--- src/rtl/hazard_control_unit.sv ---
// -----------------------------------------------------------------------------
// hazard_control_unit
//
// Sits on the consuming side of the ID/EX pipeline register. It looks at the
// fields leaving ID/EX and at the instruction waiting in IF/ID, and returns
// stall and flush controls for the PC, IF/ID and ID/EX registers.
//
// Two hazard classes are handled:
//   * load-use: a load in EX whose destination feeds the instruction in ID.
//     The front end is frozen and a bubble goes into ID/EX for exactly
//     LOAD_STALL_CYCLES cycles, which covers slow data memory.
//   * redirect: a taken branch or a jump resolved in EX. IF/ID and ID/EX are
//     flushed while the PC loads the new target.
// Two saturating event counters (stall cycles, redirects) support
// performance debug.
//
// Parameters
//   LOAD_STALL_CYCLES  bubbles inserted per load-use hazard (>= 1)
//   COUNTER_WIDTH      width of stall_count_o / flush_count_o
//
// Ports
//   clk              rising-edge clock
//   reset            asynchronous reset, active low
//   idex_mem_read_i  load in EX (mem_read leaving ID/EX)
//   idex_rt_i        destination of that load
//   ifid_rs_i        Rs of the instruction in IF/ID
//   ifid_rt_i        Rt of the instruction in IF/ID
//   ifid_uses_rt_i   IF/ID instruction actually reads Rt
//   branch_taken_i   branch taken, resolved in EX
//   jmp_i            jump leaving ID/EX
//   cnt_clear_i      synchronous clear of both counters
//   pc_write_o       PC load enable
//   ifid_write_o     IF/ID load enable
//   ifid_flush_o     IF/ID flush
//   idex_flush_o     ID/EX flush (bubble insert)
//   state_o          00 RUN, 01 STALL
//   stall_count_o    stall cycles seen, saturating
//   flush_count_o    redirects seen, saturating
// -----------------------------------------------------------------------------
module hazard_control_unit #(
    parameter int LOAD_STALL_CYCLES = 1,
    parameter int COUNTER_WIDTH     = 16
) (
    input  logic                     clk,
    input  logic                     reset,
    input  logic                     idex_mem_read_i,
    input  logic [4:0]               idex_rt_i,
    input  logic [4:0]               ifid_rs_i,
    input  logic [4:0]               ifid_rt_i,
    input  logic                     ifid_uses_rt_i,
    input  logic                     branch_taken_i,
    input  logic                     jmp_i,
    input  logic                     cnt_clear_i,
    output logic                     pc_write_o,
    output logic                     ifid_write_o,
    output logic                     ifid_flush_o,
    output logic                     idex_flush_o,
    output logic [1:0]               state_o,
    output logic [COUNTER_WIDTH-1:0] stall_count_o,
    output logic [COUNTER_WIDTH-1:0] flush_count_o
);

    // The remaining-cycles register only has to hold LOAD_STALL_CYCLES-1.
    localparam int REM_W = (LOAD_STALL_CYCLES > 1) ? $clog2(LOAD_STALL_CYCLES) : 1;

    typedef enum logic [1:0] {
        ST_RUN   = 2'b00,
        ST_STALL = 2'b01
    } state_e;

    state_e                   state_q, state_d;
    logic [REM_W-1:0]         remaining_q, remaining_d;
    logic [COUNTER_WIDTH-1:0] stall_count_q, stall_count_d;
    logic [COUNTER_WIDTH-1:0] flush_count_q, flush_count_d;

    logic load_use;
    logic redirect;
    logic stall_inc;
    logic flush_inc;

    // Register 0 is hard-wired, so a load targeting it never creates a real
    // dependency. Rt only matters when the consumer actually reads it.
    assign load_use = idex_mem_read_i
                    & (idex_rt_i != 5'd0)
                    & ((idex_rt_i == ifid_rs_i)
                       | (ifid_uses_rt_i & (idex_rt_i == ifid_rt_i)));

    assign redirect = branch_taken_i | jmp_i;

    // Control decode and next-state logic. Outputs are combinational so the
    // pipeline registers see them in the same cycle the hazard appears.
    // While reset is held every enable and flush is forced low. A redirect
    // always wins: the stalled instruction is on the wrong path anyway. Once
    // in STALL the hazard compare is ignored; the countdown alone decides
    // when the front end is released.
    always_comb begin
        pc_write_o   = 1'b1;
        ifid_write_o = 1'b1;
        ifid_flush_o = 1'b0;
        idex_flush_o = 1'b0;
        state_d      = state_q;
        remaining_d  = remaining_q;
        stall_inc    = 1'b0;
        flush_inc    = 1'b0;

        if (!reset) begin
            pc_write_o   = 1'b0;
            ifid_write_o = 1'b0;
            state_d      = ST_RUN;
            remaining_d  = '0;
        end else begin
            unique case (state_q)
                ST_RUN: begin
                    if (redirect) begin
                        ifid_flush_o = 1'b1;
                        idex_flush_o = 1'b1;
                        flush_inc    = 1'b1;
                    end else if (load_use) begin
                        pc_write_o   = 1'b0;
                        ifid_write_o = 1'b0;
                        idex_flush_o = 1'b1;
                        stall_inc    = 1'b1;
                        if (LOAD_STALL_CYCLES > 1) begin
                            state_d     = ST_STALL;
                            remaining_d = REM_W'(LOAD_STALL_CYCLES - 1);
                        end
                    end
                end
                ST_STALL: begin
                    if (redirect) begin
                        ifid_flush_o = 1'b1;
                        idex_flush_o = 1'b1;
                        flush_inc    = 1'b1;
                        state_d      = ST_RUN;
                        remaining_d  = '0;
                    end else begin
                        pc_write_o   = 1'b0;
                        ifid_write_o = 1'b0;
                        idex_flush_o = 1'b1;
                        stall_inc    = 1'b1;
                        remaining_d  = remaining_q - REM_W'(1);
                        if (remaining_q == REM_W'(1)) begin
                            state_d = ST_RUN;
                        end
                    end
                end
                default: begin
                    state_d     = ST_RUN;
                    remaining_d = '0;
                end
            endcase
        end
    end

    // Event counters: a clear in the same cycle as an event leaves zero, and
    // an all-ones counter holds instead of wrapping.
    always_comb begin
        stall_count_d = stall_count_q;
        flush_count_d = flush_count_q;
        if (cnt_clear_i) begin
            stall_count_d = '0;
            flush_count_d = '0;
        end else begin
            if (stall_inc && (stall_count_q != '1)) begin
                stall_count_d = stall_count_q + COUNTER_WIDTH'(1);
            end
            if (flush_inc && (flush_count_q != '1)) begin
                flush_count_d = flush_count_q + COUNTER_WIDTH'(1);
            end
        end
    end

    // State registers. Reset drops any stall in progress.
    always_ff @(posedge clk or negedge reset) begin
        if (!reset) begin
            state_q       <= ST_RUN;
            remaining_q   <= '0;
            stall_count_q <= '0;
            flush_count_q <= '0;
        end else begin
            state_q       <= state_d;
            remaining_q   <= remaining_d;
            stall_count_q <= stall_count_d;
            flush_count_q <= flush_count_d;
        end
    end

    assign state_o       = state_q;
    assign stall_count_o = stall_count_q;
    assign flush_count_o = flush_count_q;

endmodule

--- config.mk ---
export PLATFORM = asap7
export DESIGN_NAME = hazard_control_unit
export DESIGN_NICKNAME = d
export VERILOG_FILES = /design/src/rtl/hazard_control_unit.sv
export SDC_FILE = /design/constraint.sdc
export NUM_CORES = 1
export LEC_CHECK = 0
export ABC_CLOCK_PERIOD_IN_PS = 250
export BUFFER_PORTS_ARGS = -buffer_cell BUFx2_ASAP7_75t_R
export CAP_MARGIN = 20
export CORE_MARGIN = 0.5
export CORE_UTILIZATION = 35
export CORNER = BC
export CTS_BUF_LIST = BUFx2_ASAP7_75t_R BUFx4_ASAP7_75t_R BUFx8_ASAP7_75t_R
export CTS_CLUSTER_SIZE = 40
export DETAILED_ROUTE_END_ITERATION = 6
export GPL_TIMING_DRIVEN = 0
export HOLD_SLACK_MARGIN = 15.0
export PLACE_DENSITY_LB_ADDON = 0.25
export SETUP_SLACK_MARGIN = 10.0
export SYNTH_ARGS = -nofsm -noshare
export SYNTH_HDL_FRONTEND = slang
export SYNTH_SLANG_ARGS = --single-unit
--- constraint.sdc ---
# times in ps, capacitances in fF
create_clock -name clk -period 250 [get_ports clk]
set_input_delay 37.5 -clock clk [delete_from_list [all_inputs] [get_ports clk]]
set_output_delay 37.5 -clock clk [all_outputs]
set_load 1 [all_outputs]
; Word-level counts from Yosys, hierarchy flattened
; Index checks and enable logic that the tools add are counted.
[word_totals]
ff_bits = 35
out_inout_bits = 38
[op_classes]
n_addsub = 3
eq_ne = 7
n_mux = 26
bitwise = 5
n_reduce_logical = 8
[op_table]
columns = operator, n
row1 = $mux 16, 4
row2 = $add 16x1->16 const B, 2
row3 = $ne 16x16->1 const B, 2
row4 = $mux 1, 14
row5 = $eq 5x5->1, 2
row6 = $pmux 1 s2, 4
row7 = $mux 2, 3
row8 = $reduce_bool 5->1, 1
row9 = $ne 4x4->1 const B, 1
row10 = $pmux 2 s2, 1
row11 = $reduce_bool 2->1, 2
row12 = $and 1x1->1, 3
row13 = $eq 2x1->1 const B, 1
row14 = $logic_and 1x1->1, 2
row15 = $logic_not 2->1, 1
row16 = $ne 2x2->1 const B, 1
row17 = $or 1x1->1, 2
row18 = $reduce_and 2->1, 1
row19 = $reduce_or 2->1, 1
row20 = $sub 1x1->1 const B, 1

; Logic depth before layout (Yosys ltp)
; Gate-level depths: netlist of the first run.
[depth]
word_depth = 11
ltp_mapped = 8
ltp_nobuf = 6

; Worst setup path before layout of the first run
; Ideal clock, no wire load.
[synth_path]
kind = reg2reg
start = register stall_count_q[4] (netlist: stall_count_o[4])
end = register stall_count_q[6] (netlist: stall_count_o[6])
setup_ps = 6.5
arrival_ps = 221.5
slack_ps = 22.0
stages_incl_launch_ff = 9
path_cell_list = DFFASRHQNx1 > OR5x1 > BUFx3 > OR4x1 > OA21x2 > NAND3x2 > BUFx6f > OA31x2 > NOR3x2
[synth_via]
elab_chain_cells = 3
[synth_lines]
columns = element, line
row1 = "start, declared", 73  ; logic [COUNTER_WIDTH-1:0] stall_count_q, stall_count_d;
row2 = "start signal, assigned", 183  ; stall_count_q <= stall_count_d;
row3 = $add 16x1->16 or $ne 16x16->1 (tied branches), "165, 164"
row4 = $mux 16 or $logic_and 1x1->1 (tied branches), 164  ; if (stall_inc && (stall_count_q != '1)) begin
row5 = $mux 16 or $reduce_bool 2->1 (tied branches), -
; Several ways; a longest one is shown, not always the timed one. The select of a mux whose other input is x is not followed.
; A chain may end at the register's enable or synchronous reset.

; Worst setup path after layout of the first run
; Ends and elaborated chain as after synthesis.

==> results of run 1 <==
-- logic make-up (layout without fill, tap and decap cells) --
group / count (synthesis) / after routing / synth area share (%)
and+or+nand+nor: 83 / 83 / 27.8
buffers and inverters: 46 / 119 / 8.10
AOI/OAI and AO/OA: 37 / 37 / 15.7
DFF: 32 / 32 / 41.1
xor gates and xnor gates: 13 / 13 / 7.06
other: 2 / 34 / 0.296
-- layout make-up --
type / count / area (um^2)
tap: 66 / 1.92
clock buffer: 6 / 0.437
inverter: 36 / 1.57
sequential: 32 / 12.1
clock inverter: 2 / 0.131
tie: 34 / 1.49
fill: 502 / 43.0
buffer: 10 / 0.816
multi-input combinational: 133 / 14.9
timing repair buffer: 65 / 4.86
-- synth_stat cells (3+ instances only) --
library cell  number
NOR2x1             6
OA21x2             5
DFFASRHQNx1       32
AND3x1            17
XNOR2x2           13
INVx1             36
OR5x1              3
OA31x2             3
AO21x1             7
OR3x1             13
OAI21x1            9
NAND2x1            8
BUFx2              8
OA211x2            6
AND4x1             4
AOI21x1            4
OR2x2             12
AND2x2             6
OR4x1             10
-- state kept, by name, summed over array words and instances (netlist names) --
signal	count
flush_count_o	16
stall_count_o	16
-- worst paths after layout --
| path | depth (start not counted) | startpoint | slack, ps | endpoint |
|---|---|---|---|---|
| min in group clk | 3 | cnt_clear_i | 28 | stall_count_o[15] |
| setup reg to reg | 8 | stall_count_o[4] | 14 | stall_count_o[6] |
| hold reg to reg | 1 | stall_count_o[12] | 46 | stall_count_o[12] |
| hold / removal | 1 | reset | 17 | flush_count_o[1] |
| max in group asynchronous | 1 | reset | 207 | stall_count_o[5] |
| setup / recovery | 8 | stall_count_o[4] | 14 | stall_count_o[6] |
-- through the flow --
step                hold slack, ps  total power, mW
floorplan                     20.6            0.143
global placement              45.4            0.160
detailed placement            45.4            0.161
CTS                           19.0            0.263
global route                  18.8            0.274
finish                        17.0            0.263
-- report_power, final --
part	switching [mW]	total, mW	internal [mW]
clock	0.0677	0.103	0.0354
combinational	0.0272	0.0528	0.0255
sequential	0.00136	0.107	0.105
-- critical path: stages (launching register included) --
cell         delay [ps]
DFFASRHQNx1          46
OR5x1                34
BUFx3                19
OR4x1                30
OA21x2               23
NAND3x2              20
BUFx6f               20
OA31x2               23
NOR3x2               11
-- timing repair --
action,in CTS,in global routing
pin swaps,0,0
setup buffers,4,4
resized for setup,0,0
hold buffers,1,0
hold endpoints to repair,1,0
endpoints found under the setup margin,6,5
-- per-layer routing --
metal / global-route usage [%] / vias to the layer above / routed length, um
M2: 16.4 / 1205 / 236
M1: - / 883 / -
M3: 13.1 / 106 / 271
M5: 2.26 / 0 / 18
M7: 0 / - / 0
M4: 2.30 / 36 / 41
M6: 0 / 0 / 0
==> metrics.md, run 1 <==
| Metric | Value |
|---|---|
| Seq/Total Area, Yosys | `41.1%` |
| DP Area | `approximately 37 um^2` |
| H-Tree Depth | `2` |
| Distinct cells, synth | `28` |
| Routed len/inst | `roughly 1.5 um` |
| Final critical-path setup slack | `roughly 14 ps` |
| CTS tree | `done` |
| Leading cell types in the layout, fill and taps excluded | `BUFx2, INVx1, DFFASRHQNx1, TIEHIx1, AND3x1` |
| Status | `complete, no violations` |
| Worst Skew | `roughly 3.4 ps` |
| First-pass GRT wire length | `913 um` |
| Pin count of the biggest net entering global routing | `37` |
| Pre-CTS setup slack | `around 8 ps` |
| Synth warnings | `1` |
| Reg clk slew, reported paths | `23 ps` |
| Clock root cell | `BUFx2` |
| Initial core utilization | `between 30% and 40%` |
| Static leakage | `slightly below 20 nW` |
| DPL Wire Length | `approximately 420 um` |
| Fin util | `a little under half` |
| DR iter-0 viols | `45` |
| PortBufs | `56` |
| Via density | `about 5.8` |
| Ant diodes | `0` |
| Final number of hold-violating endpoints | `0` |
| Ys flop type | `DFFASRHQNx1` |
| Clk Latency, worst-skew pair | `37 ps` |
| Yosys top cell by area | `DFFASRHQNx1` |
| Total core area | `between 80 and 90 um^2` |
| Commonest non-fill, non-tap cell in the layout | `BUFx2` |
| #FFs+latches synth | `32` |
| Min Tclk post-route | `around 240 ps` |
| Clock Sinks | `32` |
| Kind of critical path | `flip-flop to flip-flop` |
| WP data arrival | `about 270 ps` |
| First-pass iteration count of the detailed router | `3` |
| Final ANT Viol Nets | `0` |
| Syn Inst Count | `roughly 210` |
| RSZ-0062 raised after global routing | `true` |
| Detailed-route via count | `about 2.2k` |
| WL final | `~570 um` |
| Vias in the first global route | `~2.2k` |
| Slew Viols, Final | `0` |
| Io pins | `60` |
| Die extent in x | `10.2 um` |
| Peak VDD IR | `1.92 mV` |
| # setup viols final | `0` |
| Max Cap Viol | `0` |
| Synthesis-to-finish area growth | `29.6%` |
| Nets | `between 300 and 400` |
| Worst setup SP type | `flip-flop` |
| Data required, critical path | `283 ps` |
| Routability Congestion | `0.556` |
| Longest Clk Path Bufs | `2` |
| Gr ovfl total | `0` |
| Cell area after layout | `~38 um^2` |
| Crit share post-route | `a little over nine tenths` |
| Placed insts | `367` |
| Share of post-route cells with drive strength above 1 | `between 40% and 50%` |
| Synth top area share | `between 40% and 50%` |
| Asr flop ratio synth | `between 90% and 100%` |
| CTS buffer count | `5` |
| Crit Path Max Fanout | `10` |
| Worst slew pin tran | `117 ps` |
| Syn Std Cell Area | `~30 um^2` |
| Post-route DRC | `0` |
| Fin Setup TNS | `0 ps` |
| Fmax | `about 4200 MHz` |
| Num rows | `33` |
| Post-Layout Cell Count | `between 300 and 400` |
| Slew headroom | `between 60% and 70%` |
| Setup crit end kind | `flip-flop` |
| Worst Hold Class | `input port to async pin` |
| Mean Syn Cell Area | `0.139 um^2` |
| Die Y | `about 10 um` |
| Die area | `a little over 100 um^2` |
| PD cells | `just under 7000 nW/um^2` |
| Overall Global Routing Usage | `between 6 and 7%` |
| Top cells by area, synth | `DFFASRHQNx1, XNOR2x2, INVx1, AND3x1, OR3x1` |
No activity file was read; power rests on OpenSTA's default activity.
==> run 2, diff against run 1 <==
--- a/config.mk
+++ b/config.mk
@@ -9,12 +9,12 @@
 export BUFFER_PORTS_ARGS = -buffer_cell BUFx2_ASAP7_75t_R
 export CAP_MARGIN = 20
 export CORE_MARGIN = 0.5
-export CORE_UTILIZATION = 35
+export CORE_UTILIZATION = 34
 export CORNER = BC
 export CTS_BUF_LIST = BUFx2_ASAP7_75t_R BUFx4_ASAP7_75t_R BUFx8_ASAP7_75t_R
 export CTS_CLUSTER_SIZE = 40
 export DETAILED_ROUTE_END_ITERATION = 6
-export GPL_TIMING_DRIVEN = 0
+export GPL_TIMING_DRIVEN = 1
 export HOLD_SLACK_MARGIN = 15.0
 export PLACE_DENSITY_LB_ADDON = 0.25
 export SETUP_SLACK_MARGIN = 10.0
==> constraint.sdc (replaced) <==
# times in ps, capacitances in fF
create_clock -name clk -period 250 [get_ports clk]
set_input_delay 37.5 -clock clk [delete_from_list [all_inputs] [get_ports clk]]
set_output_delay 37.5 -clock clk [all_outputs]
set_load 2 [all_outputs]
==> metrics.md, run 2 (synthesis results as in run 1) <==
| Metric | Value |
|---|---|
| Status | `complete, no violations` |
| WL M4 | `44 um (+7.3%)` |
| Worst Hold Class | `input port to async pin` |
| Slew headroom | `77.1% (+14 points)` |
| CP Cell Sequence | `OR3x1 > OR4x1 > OA21x2 > NAND3x2 > OR2x2 > AND3x1` |
| Routed len/inst | `1.47 um (-0.72%)` |
| Gr ovfl total | `0 (unchanged)` |
| Peak VDD IR | `2.17 mV (+13%)` |
| Net Sw Frac | `37.5% (+0.87 points)` |
| Num rows | `34 (+3.0%)` |
| Reg clk slew, reported paths | `24 ps (about the same)` |
| Clk Latency, worst-skew pair | `38 ps (about the same)` |
| Overall Global Routing Usage | `6.61% (-0.31 points)` |
| First-pass iteration count of the detailed router | `2 (-1)` |
| Total core area | `84.8 um^2 (+4.2%)` |
| Die extent in x | `10.3 um (+1.3%)` |
| CP max-delay cell | `DFFASRHQNx1` |
| # setup viols final | `0 (unchanged)` |
| Wire length on M2 | `228 um (-3.4%)` |
| First-pass GRT wire length | `927 um (+1.5%)` |
| Internal reg-to-reg setup slack | `24 ps (+10 ps)` |
| Longest Clk Path Bufs | `2 (unchanged)` |
| Worst slew pin tran | `73.1 ps (-43.5 ps)` |
| Post-route DRC | `0 (unchanged)` |
| Clock share of power | `40.0% (+0.7 points)` |
| CTS tree | `done` |
| Max Cap Viol | `0 (unchanged)` |
| Leading cell types in the layout, fill and taps excluded | `BUFx2, INVx1, DFFASRHQNx1, TIEHIx1, AND3x1` |
| Placed insts | `373 (+1.6%)` |
| Clock Sinks | `32 (unchanged)` |
| Fmax | `4420 MHz (+4.2%)` |
| Crit-path max cell delay | `53 ps (+7 ps)` |
| Die Y | `10.3 um (+1.3%)` |
| Min Tclk post-route | `226 ps (-9.50 ps)` |
| Static leakage | `19.4 nW (-1.5%)` |
| DR WL M3 | `266 um (-1.8%)` |
| DPL Wire Length | `432 um (+1.7%)` |
| Flop pwr share | `40.3% (-0.3 points)` |
| Slew Viols, Final | `0 (unchanged)` |
| Final ANT Viol Nets | `0 (unchanged)` |
| Post-CTS setup buffers | `0 (-4)` |
| Detailed-route via count | `2235 (+0.22%)` |
| RSZ-0062 raised after global routing | `false` |
| Worst setup SP type | `flip-flop` |
| Fin Setup TNS | `0 ps (unchanged)` |
| Io pins | `60 (unchanged)` |
| WP data arrival | `251 ps (-17 ps)` |
| Via density | `5.85 (+0.75%)` |
| Initial core utilization | `34.8% (-1.5 points)` |
| Reg2Reg Depth | `6 (-2)` |
| Internal cell power | `0.165 mW (-0.87%)` |
| WL final | `561 um (-1.2%)` |
| Synthesis-to-finish area growth | `28.8%` |
| Top Family by Delay on Critical Path | `simple AND/OR/NAND/NOR gates` |
| RR Endpoint | `stall_count_o[14]` |
| Reg2Reg Launch Point | `stall_count_o[6]` |
| Vias in the first global route | `2191 (-1.1%)` |
| Clock root cell | `BUFx2` |
| Ant diodes | `0 (unchanged)` |
| Data required, critical path | `275 ps (-8 ps)` |
| Commonest non-fill, non-tap cell in the layout | `BUFx2` |
| Crit share post-route | `90.5% (-3.8 points)` |
| Die area | `106 um^2 (+2.6%)` |
| DR iter-0 viols | `35 (-22%)` |
| Kind of critical path | `flip-flop to flip-flop` |
| Crit Path Max Fanout | `16 (+6)` |
| PD cells | `6940 nW/um^2 (+1.2%)` |
| Final number of hold-violating endpoints | `0 (unchanged)` |
| Share of post-route cells with drive strength above 1 | `41.1% (-0.74 points)` |
| Nets | `335 (-1.2%)` |
| Post-Layout Cell Count | `382 (-0.52%)` |
| H-Tree Depth | `2 (unchanged)` |
| Logic pwr share | `19.8% (-0.3 points)` |
| Buf+Inv Stages, Crit Path | `0 (-2)` |
| Sw Pwr | `0.0991 mW (+2.9%)` |
| PortBufs | `57 (+1.8%)` |
| Routability Congestion | `0.519 (-6.7%)` |
| Setup crit end kind | `flip-flop` |
| Worst Skew | `3.89 ps (+0.506 ps)` |
| Pin count of the biggest net entering global routing | `33 (-11%)` |
| CTS buffer count | `5 (unchanged)` |
-- run 2: changes by cell type in the layout (fill, tap and decap cells not counted) --
| cell | before | now |
|---|---|---|
| BUFx6f | 1 | 0 |
| BUFx3 | 9 | 13 |
| BUFx2 | 71 | 64 |
-- run 2: per-layer routing --
| layer | vias to the layer above | part of all wire [%] | GRT usage [%] |
|---|---|---|---|
| M1 | 875 | - | - |
| M2 | 1196 | 41 | 15.2 |
| M3 | 124 | 47 | 12.6 |
| M4 | 40 | 7.8 | 2.25 |
| M5 | 0 | 3.9 | 2.33 |
| M6 | 0 | 0 | 0 |
| M7 | - | 0 | 0 |
-- run 2: power by group through the flow --
| stage | Sequential, mW | Clock (mW) | Combinational [mW] |
|---|---|---|---|
| 2_1_floorplan | 0.110 | 0 | 0.0335 |
| 3_3_place_gp | 0.110 | 0 | 0.0517 |
| 3_5_place_dp | 0.110 | 0 | 0.0519 |
| 4_1_cts | 0.106 | 0.108 | 0.0520 |
| 5_1_grt | 0.106 | 0.114 | 0.0549 |
| 6_report | 0.106 | 0.106 | 0.0522 |
-- run 2: cell type report --
class                           count  area [um^2]
Clock buffer                        6        0.437
Clock inverter                      2        0.131
Fill cell                         469         46.7
Inverter                           36         1.57
Multi-Input combinational cell    133         14.9
Sequential cell                    32         12.1
Tap cell                           68         1.98
Tie cell                           34         1.49
Timing Repair Buffer               71         5.37
-- run 2: worst max-delay path by stage --
stage / startpoint / endpoint / cells past startpoint
4_1_cts: stall_count_o[6] / stall_count_o[14] / 6
6_report: stall_count_o[6] / stall_count_o[14] / 6
3_3_place_gp: idex_rt_i[2] / stall_count_o[0] / 7
3_5_place_dp: idex_rt_i[2] / stall_count_o[0] / 7
2_1_floorplan: stall_count_o[4] / stall_count_o[6] / 8
5_1_grt: stall_count_o[6] / stall_count_o[14] / 6
-- run 2: stage by stage --
stage	util (%)	hold WS [ps]	cell area (um^2)	worst slack, ps	power, mW
after global placement	44.1	45.9	37.4	26.9	0.162
after global routing	44.9	22.2	38.0	16.7	0.275
after detailed placement	44.1	45.2	37.4	25.7	0.162
after floorplan	-	20.6	30.9	22.0	0.144
after CTS	44.8	16.0	38.0	25.0	0.266
final	44.9	23.2	38.0	23.7	0.264
-- run 2: what timing repair did --
| item | 4_1_cts | 5_1_grt |
|---|---|---|
| hold endpoints to repair | 0 | 1 |
| gates resized for setup | 0 | 0 |
| hold buffers | 0 | 1 |
==> run 3, diff against run 2 <==
--- a/config.mk
+++ b/config.mk
@@ -5,7 +5,7 @@
 export SDC_FILE = /design/constraint.sdc
 export NUM_CORES = 1
 export LEC_CHECK = 0
-export ABC_CLOCK_PERIOD_IN_PS = 250
+export ABC_CLOCK_PERIOD_IN_PS = 290
 export BUFFER_PORTS_ARGS = -buffer_cell BUFx2_ASAP7_75t_R
 export CAP_MARGIN = 20
 export CORE_MARGIN = 0.5
@@ -17,6 +17,7 @@
 export GPL_TIMING_DRIVEN = 1
 export HOLD_SLACK_MARGIN = 15.0
 export PLACE_DENSITY_LB_ADDON = 0.25
+export RECOVER_POWER = 50
 export SETUP_SLACK_MARGIN = 10.0
 export SYNTH_ARGS = -nofsm -noshare
 export SYNTH_HDL_FRONTEND = slang
==> constraint.sdc (replaced) <==
# times in ps, capacitances in fF
create_clock -name clk -period 290 [get_ports clk]
set_input_delay 43.5 -clock clk [delete_from_list [all_inputs] [get_ports clk]]
set_output_delay 43.5 -clock clk [all_outputs]
set_load 2 [all_outputs]
==> metrics.md, run 3 (synthesis results as in run 1) <==
| Metric | Value |
|---|---|
| Via density | `5.89 (+0.71%)` |
| Die area | `106 um^2 (unchanged)` |
| Final ANT Viol Nets | `0 (unchanged)` |
| Ant diodes | `0 (unchanged)` |
| RR Endpoint | `flush_count_o[13]` |
| Data required, critical path | `315 ps (+40 ps)` |
| Setup crit end kind | `flip-flop` |
| Reg2Reg Launch Point | `flush_count_o[0]` |
| First-pass iteration count of the detailed router | `3 (+1)` |
| Die extent in x | `10.3 um (unchanged)` |
| Share of post-route cells with drive strength above 1 | `38.9% (-2.1 points)` |
| Overall Global Routing Usage | `6.36% (-0.25 points)` |
| Slew headroom | `60.0% (-17 points)` |
| CTS buffer count | `5 (unchanged)` |
| Pin count of the biggest net entering global routing | `26 (-21%)` |
| CP Cell Sequence | `OR4x1 > OR4x1 > OAI21x1 > OR4x1 > XNOR2x2 > AND2x2` |
| Routed len/inst | `1.44 um (-1.8%)` |
| Total core area | `84.8 um^2 (unchanged)` |
| DR iter-0 viols | `52 (+49%)` |
| Flop pwr share | `41.0% (+0.7 points)` |
| Worst setup SP type | `flip-flop` |
| Clock Sinks | `32 (unchanged)` |
| Peak VDD IR | `1.26 mV (-42%)` |
| Num rows | `34 (unchanged)` |
| Fin Setup TNS | `0 ps (unchanged)` |
| CTS tree | `done` |
| # setup viols final | `0 (unchanged)` |
| Cell mode on critical path | `OR4x1` |
| WL final | `535 um (-4.6%)` |
| Internal cell power | `0.141 mW (-15%)` |
| Crit-path max cell delay | `58 ps (+6 ps)` |
| Vias in the first global route | `2166 (-1.1%)` |
| H-Tree Depth | `2 (unchanged)` |
| Clock root cell | `BUFx2` |
| Routability Congestion | `0.532 (+2.5%)` |
| Min Tclk post-route | `250 ps (+23.2 ps)` |
| Max Cap Viol | `0 (unchanged)` |
| RSZ-0062 raised after global routing | `false` |
| Worst slew pin tran | `128 ps (+54.8 ps)` |
| Worst Skew | `3.41 ps (-0.477 ps)` |
| WP data arrival | `275 ps (+24 ps)` |
| PD cells | `6060 nW/um^2 (-13%)` |
| Leading cell types in the layout, fill and taps excluded | `BUFx2, INVx1, DFFASRHQNx1, TIEHIx1, AND3x1` |
| Worst Hold Class | `input port to async pin` |
| PortBufs | `57 (unchanged)` |
| Gr ovfl total | `0 (unchanged)` |
| Io pins | `60 (unchanged)` |
| CP max-delay cell | `DFFASRHQNx1` |
| Commonest non-fill, non-tap cell in the layout | `BUFx2` |
| Reg clk slew, reported paths | `24 ps (about the same)` |
| Crit share post-route | `86.1% (-4.5 points)` |
| Post-route DRC | `0 (unchanged)` |
| Pre-CTS setup slack | `45.4 ps (+19.7 ps)` |
| Fmax | `4010 MHz (-9.3%)` |
| Slew Viols, Final | `0 (unchanged)` |
| First-pass GRT wire length | `898 um (-3.1%)` |
| Static leakage | `17.8 nW (-7.8%)` |
| Longest Clk Path Bufs | `2 (unchanged)` |
| Crit Path Max Fanout | `13 (-3)` |
| Cell area after layout | `37.0 um^2 (-2.6%)` |
| Clock share of power | `40.0% (about the same)` |
| Nets | `324 (-3.3%)` |
| Logic pwr share | `19.0% (-0.8 points)` |
| Final number of hold-violating endpoints | `0 (unchanged)` |
| # fillers | `474 (+1.1%)` |
| DPL Wire Length | `411 um (-4.9%)` |
| Post-cts sizing count | `0 (unchanged)` |
| Sw Pwr | `0.0837 mW (-16%)` |
| Die Y | `10.3 um (unchanged)` |
| Detailed-route via count | `2186 (-2.2%)` |
| Synthesis-to-finish area growth | `25.5%` |
| DP Area | `36.4 um^2 (-2.6%)` |
| Reg2Reg Depth | `6 (unchanged)` |
| Final critical-path setup slack | `40.5 ps (+16.8 ps)` |
| Kind of critical path | `flip-flop to flip-flop` |
| Net Sw Frac | `37.3% (-0.25 points)` |
| Internal reg-to-reg setup slack | `40 ps (+17 ps)` |
| Fin util | `43.7% (-1.2 points)` |
| Clk Latency, worst-skew pair | `37 ps (about the same)` |
| Initial core utilization | `34.8% (unchanged)` |
| Status | `complete, no violations` |
## run 3: per-stage QoR
step	hold WS, ps	instances	total power [mW]
global placement	44.8	362	0.138
finish	17.7	371	0.224
global route	17.1	371	0.234
floorplan	26.6	245	0.124
CTS	17.9	371	0.227
detailed placement	44.5	362	0.138
## run 3: critical path, delay by kind of cell (launching register included)
kind / cells / cell delay (ps)
AO/OA/AOI/OAI: 1 / 33
XOR/XNOR: 1 / 24
flip-flops: 1 / 58
AND/OR/NAND/NOR: 4 / 119
## run 3: how the worst max path moves through the flow
stage	startpoint	to	slack (ps)	cells after the start
2_1_floorplan	stall_count_o[4]	stall_count_o[6]	62	8
3_3_place_gp	flush_count_o[0]	flush_count_o[13]	49	6
3_5_place_dp	flush_count_o[0]	flush_count_o[13]	45	6
4_1_cts	flush_count_o[0]	flush_count_o[13]	41	6
5_1_grt	flush_count_o[0]	flush_count_o[13]	32	6
6_report	flush_count_o[0]	flush_count_o[13]	40	6
## run 3: layout make-up
class | instances | area [um^2] | share of cell area, %
clock buffer | 6 | 0.437 | 1.18
inverter | 36 | 1.57 | 4.25
tap | 68 | 1.98 | 5.35
clock inverter | 2 | 0.131 | 0.354
multi-input combinational | 133 | 14.9 | 40.3
tie | 34 | 1.49 | 4.01
sequential | 32 | 12.1 | 32.7
timing repair buffer | 60 | 4.39 | 11.8
## run 3: power by group through the flow
stage / Sequential [mW] / Combinational [mW] / Clock (mW)
global placement: 0.0952 / 0.0427 / 0
finish: 0.0922 / 0.0426 / 0.0897
detailed placement: 0.0953 / 0.0427 / 0
global route: 0.0922 / 0.0452 / 0.0963
floorplan: 0.0952 / 0.0289 / 0
CTS: 0.0921 / 0.0431 / 0.0920
## run 3: repair_timing
| action | in CTS | in global routing |
|---|---|---|
| hold buffers | 1 | 0 |
| hold endpoints to repair | 10 | 0 |
| setup buffers | 0 | 0 |
## run 3: per-layer routing
metal / track usage [%] / routed length (um) / vias to the layer above
M7: 0 / 0 / -
M2: 14.6 / 215 / 1165
M6: 0 / 0 / 0
M5: 1.95 / 18 / 0
M3: 12.5 / 260 / 131
M1: - / - / 853
M4: 1.99 / 40 / 37
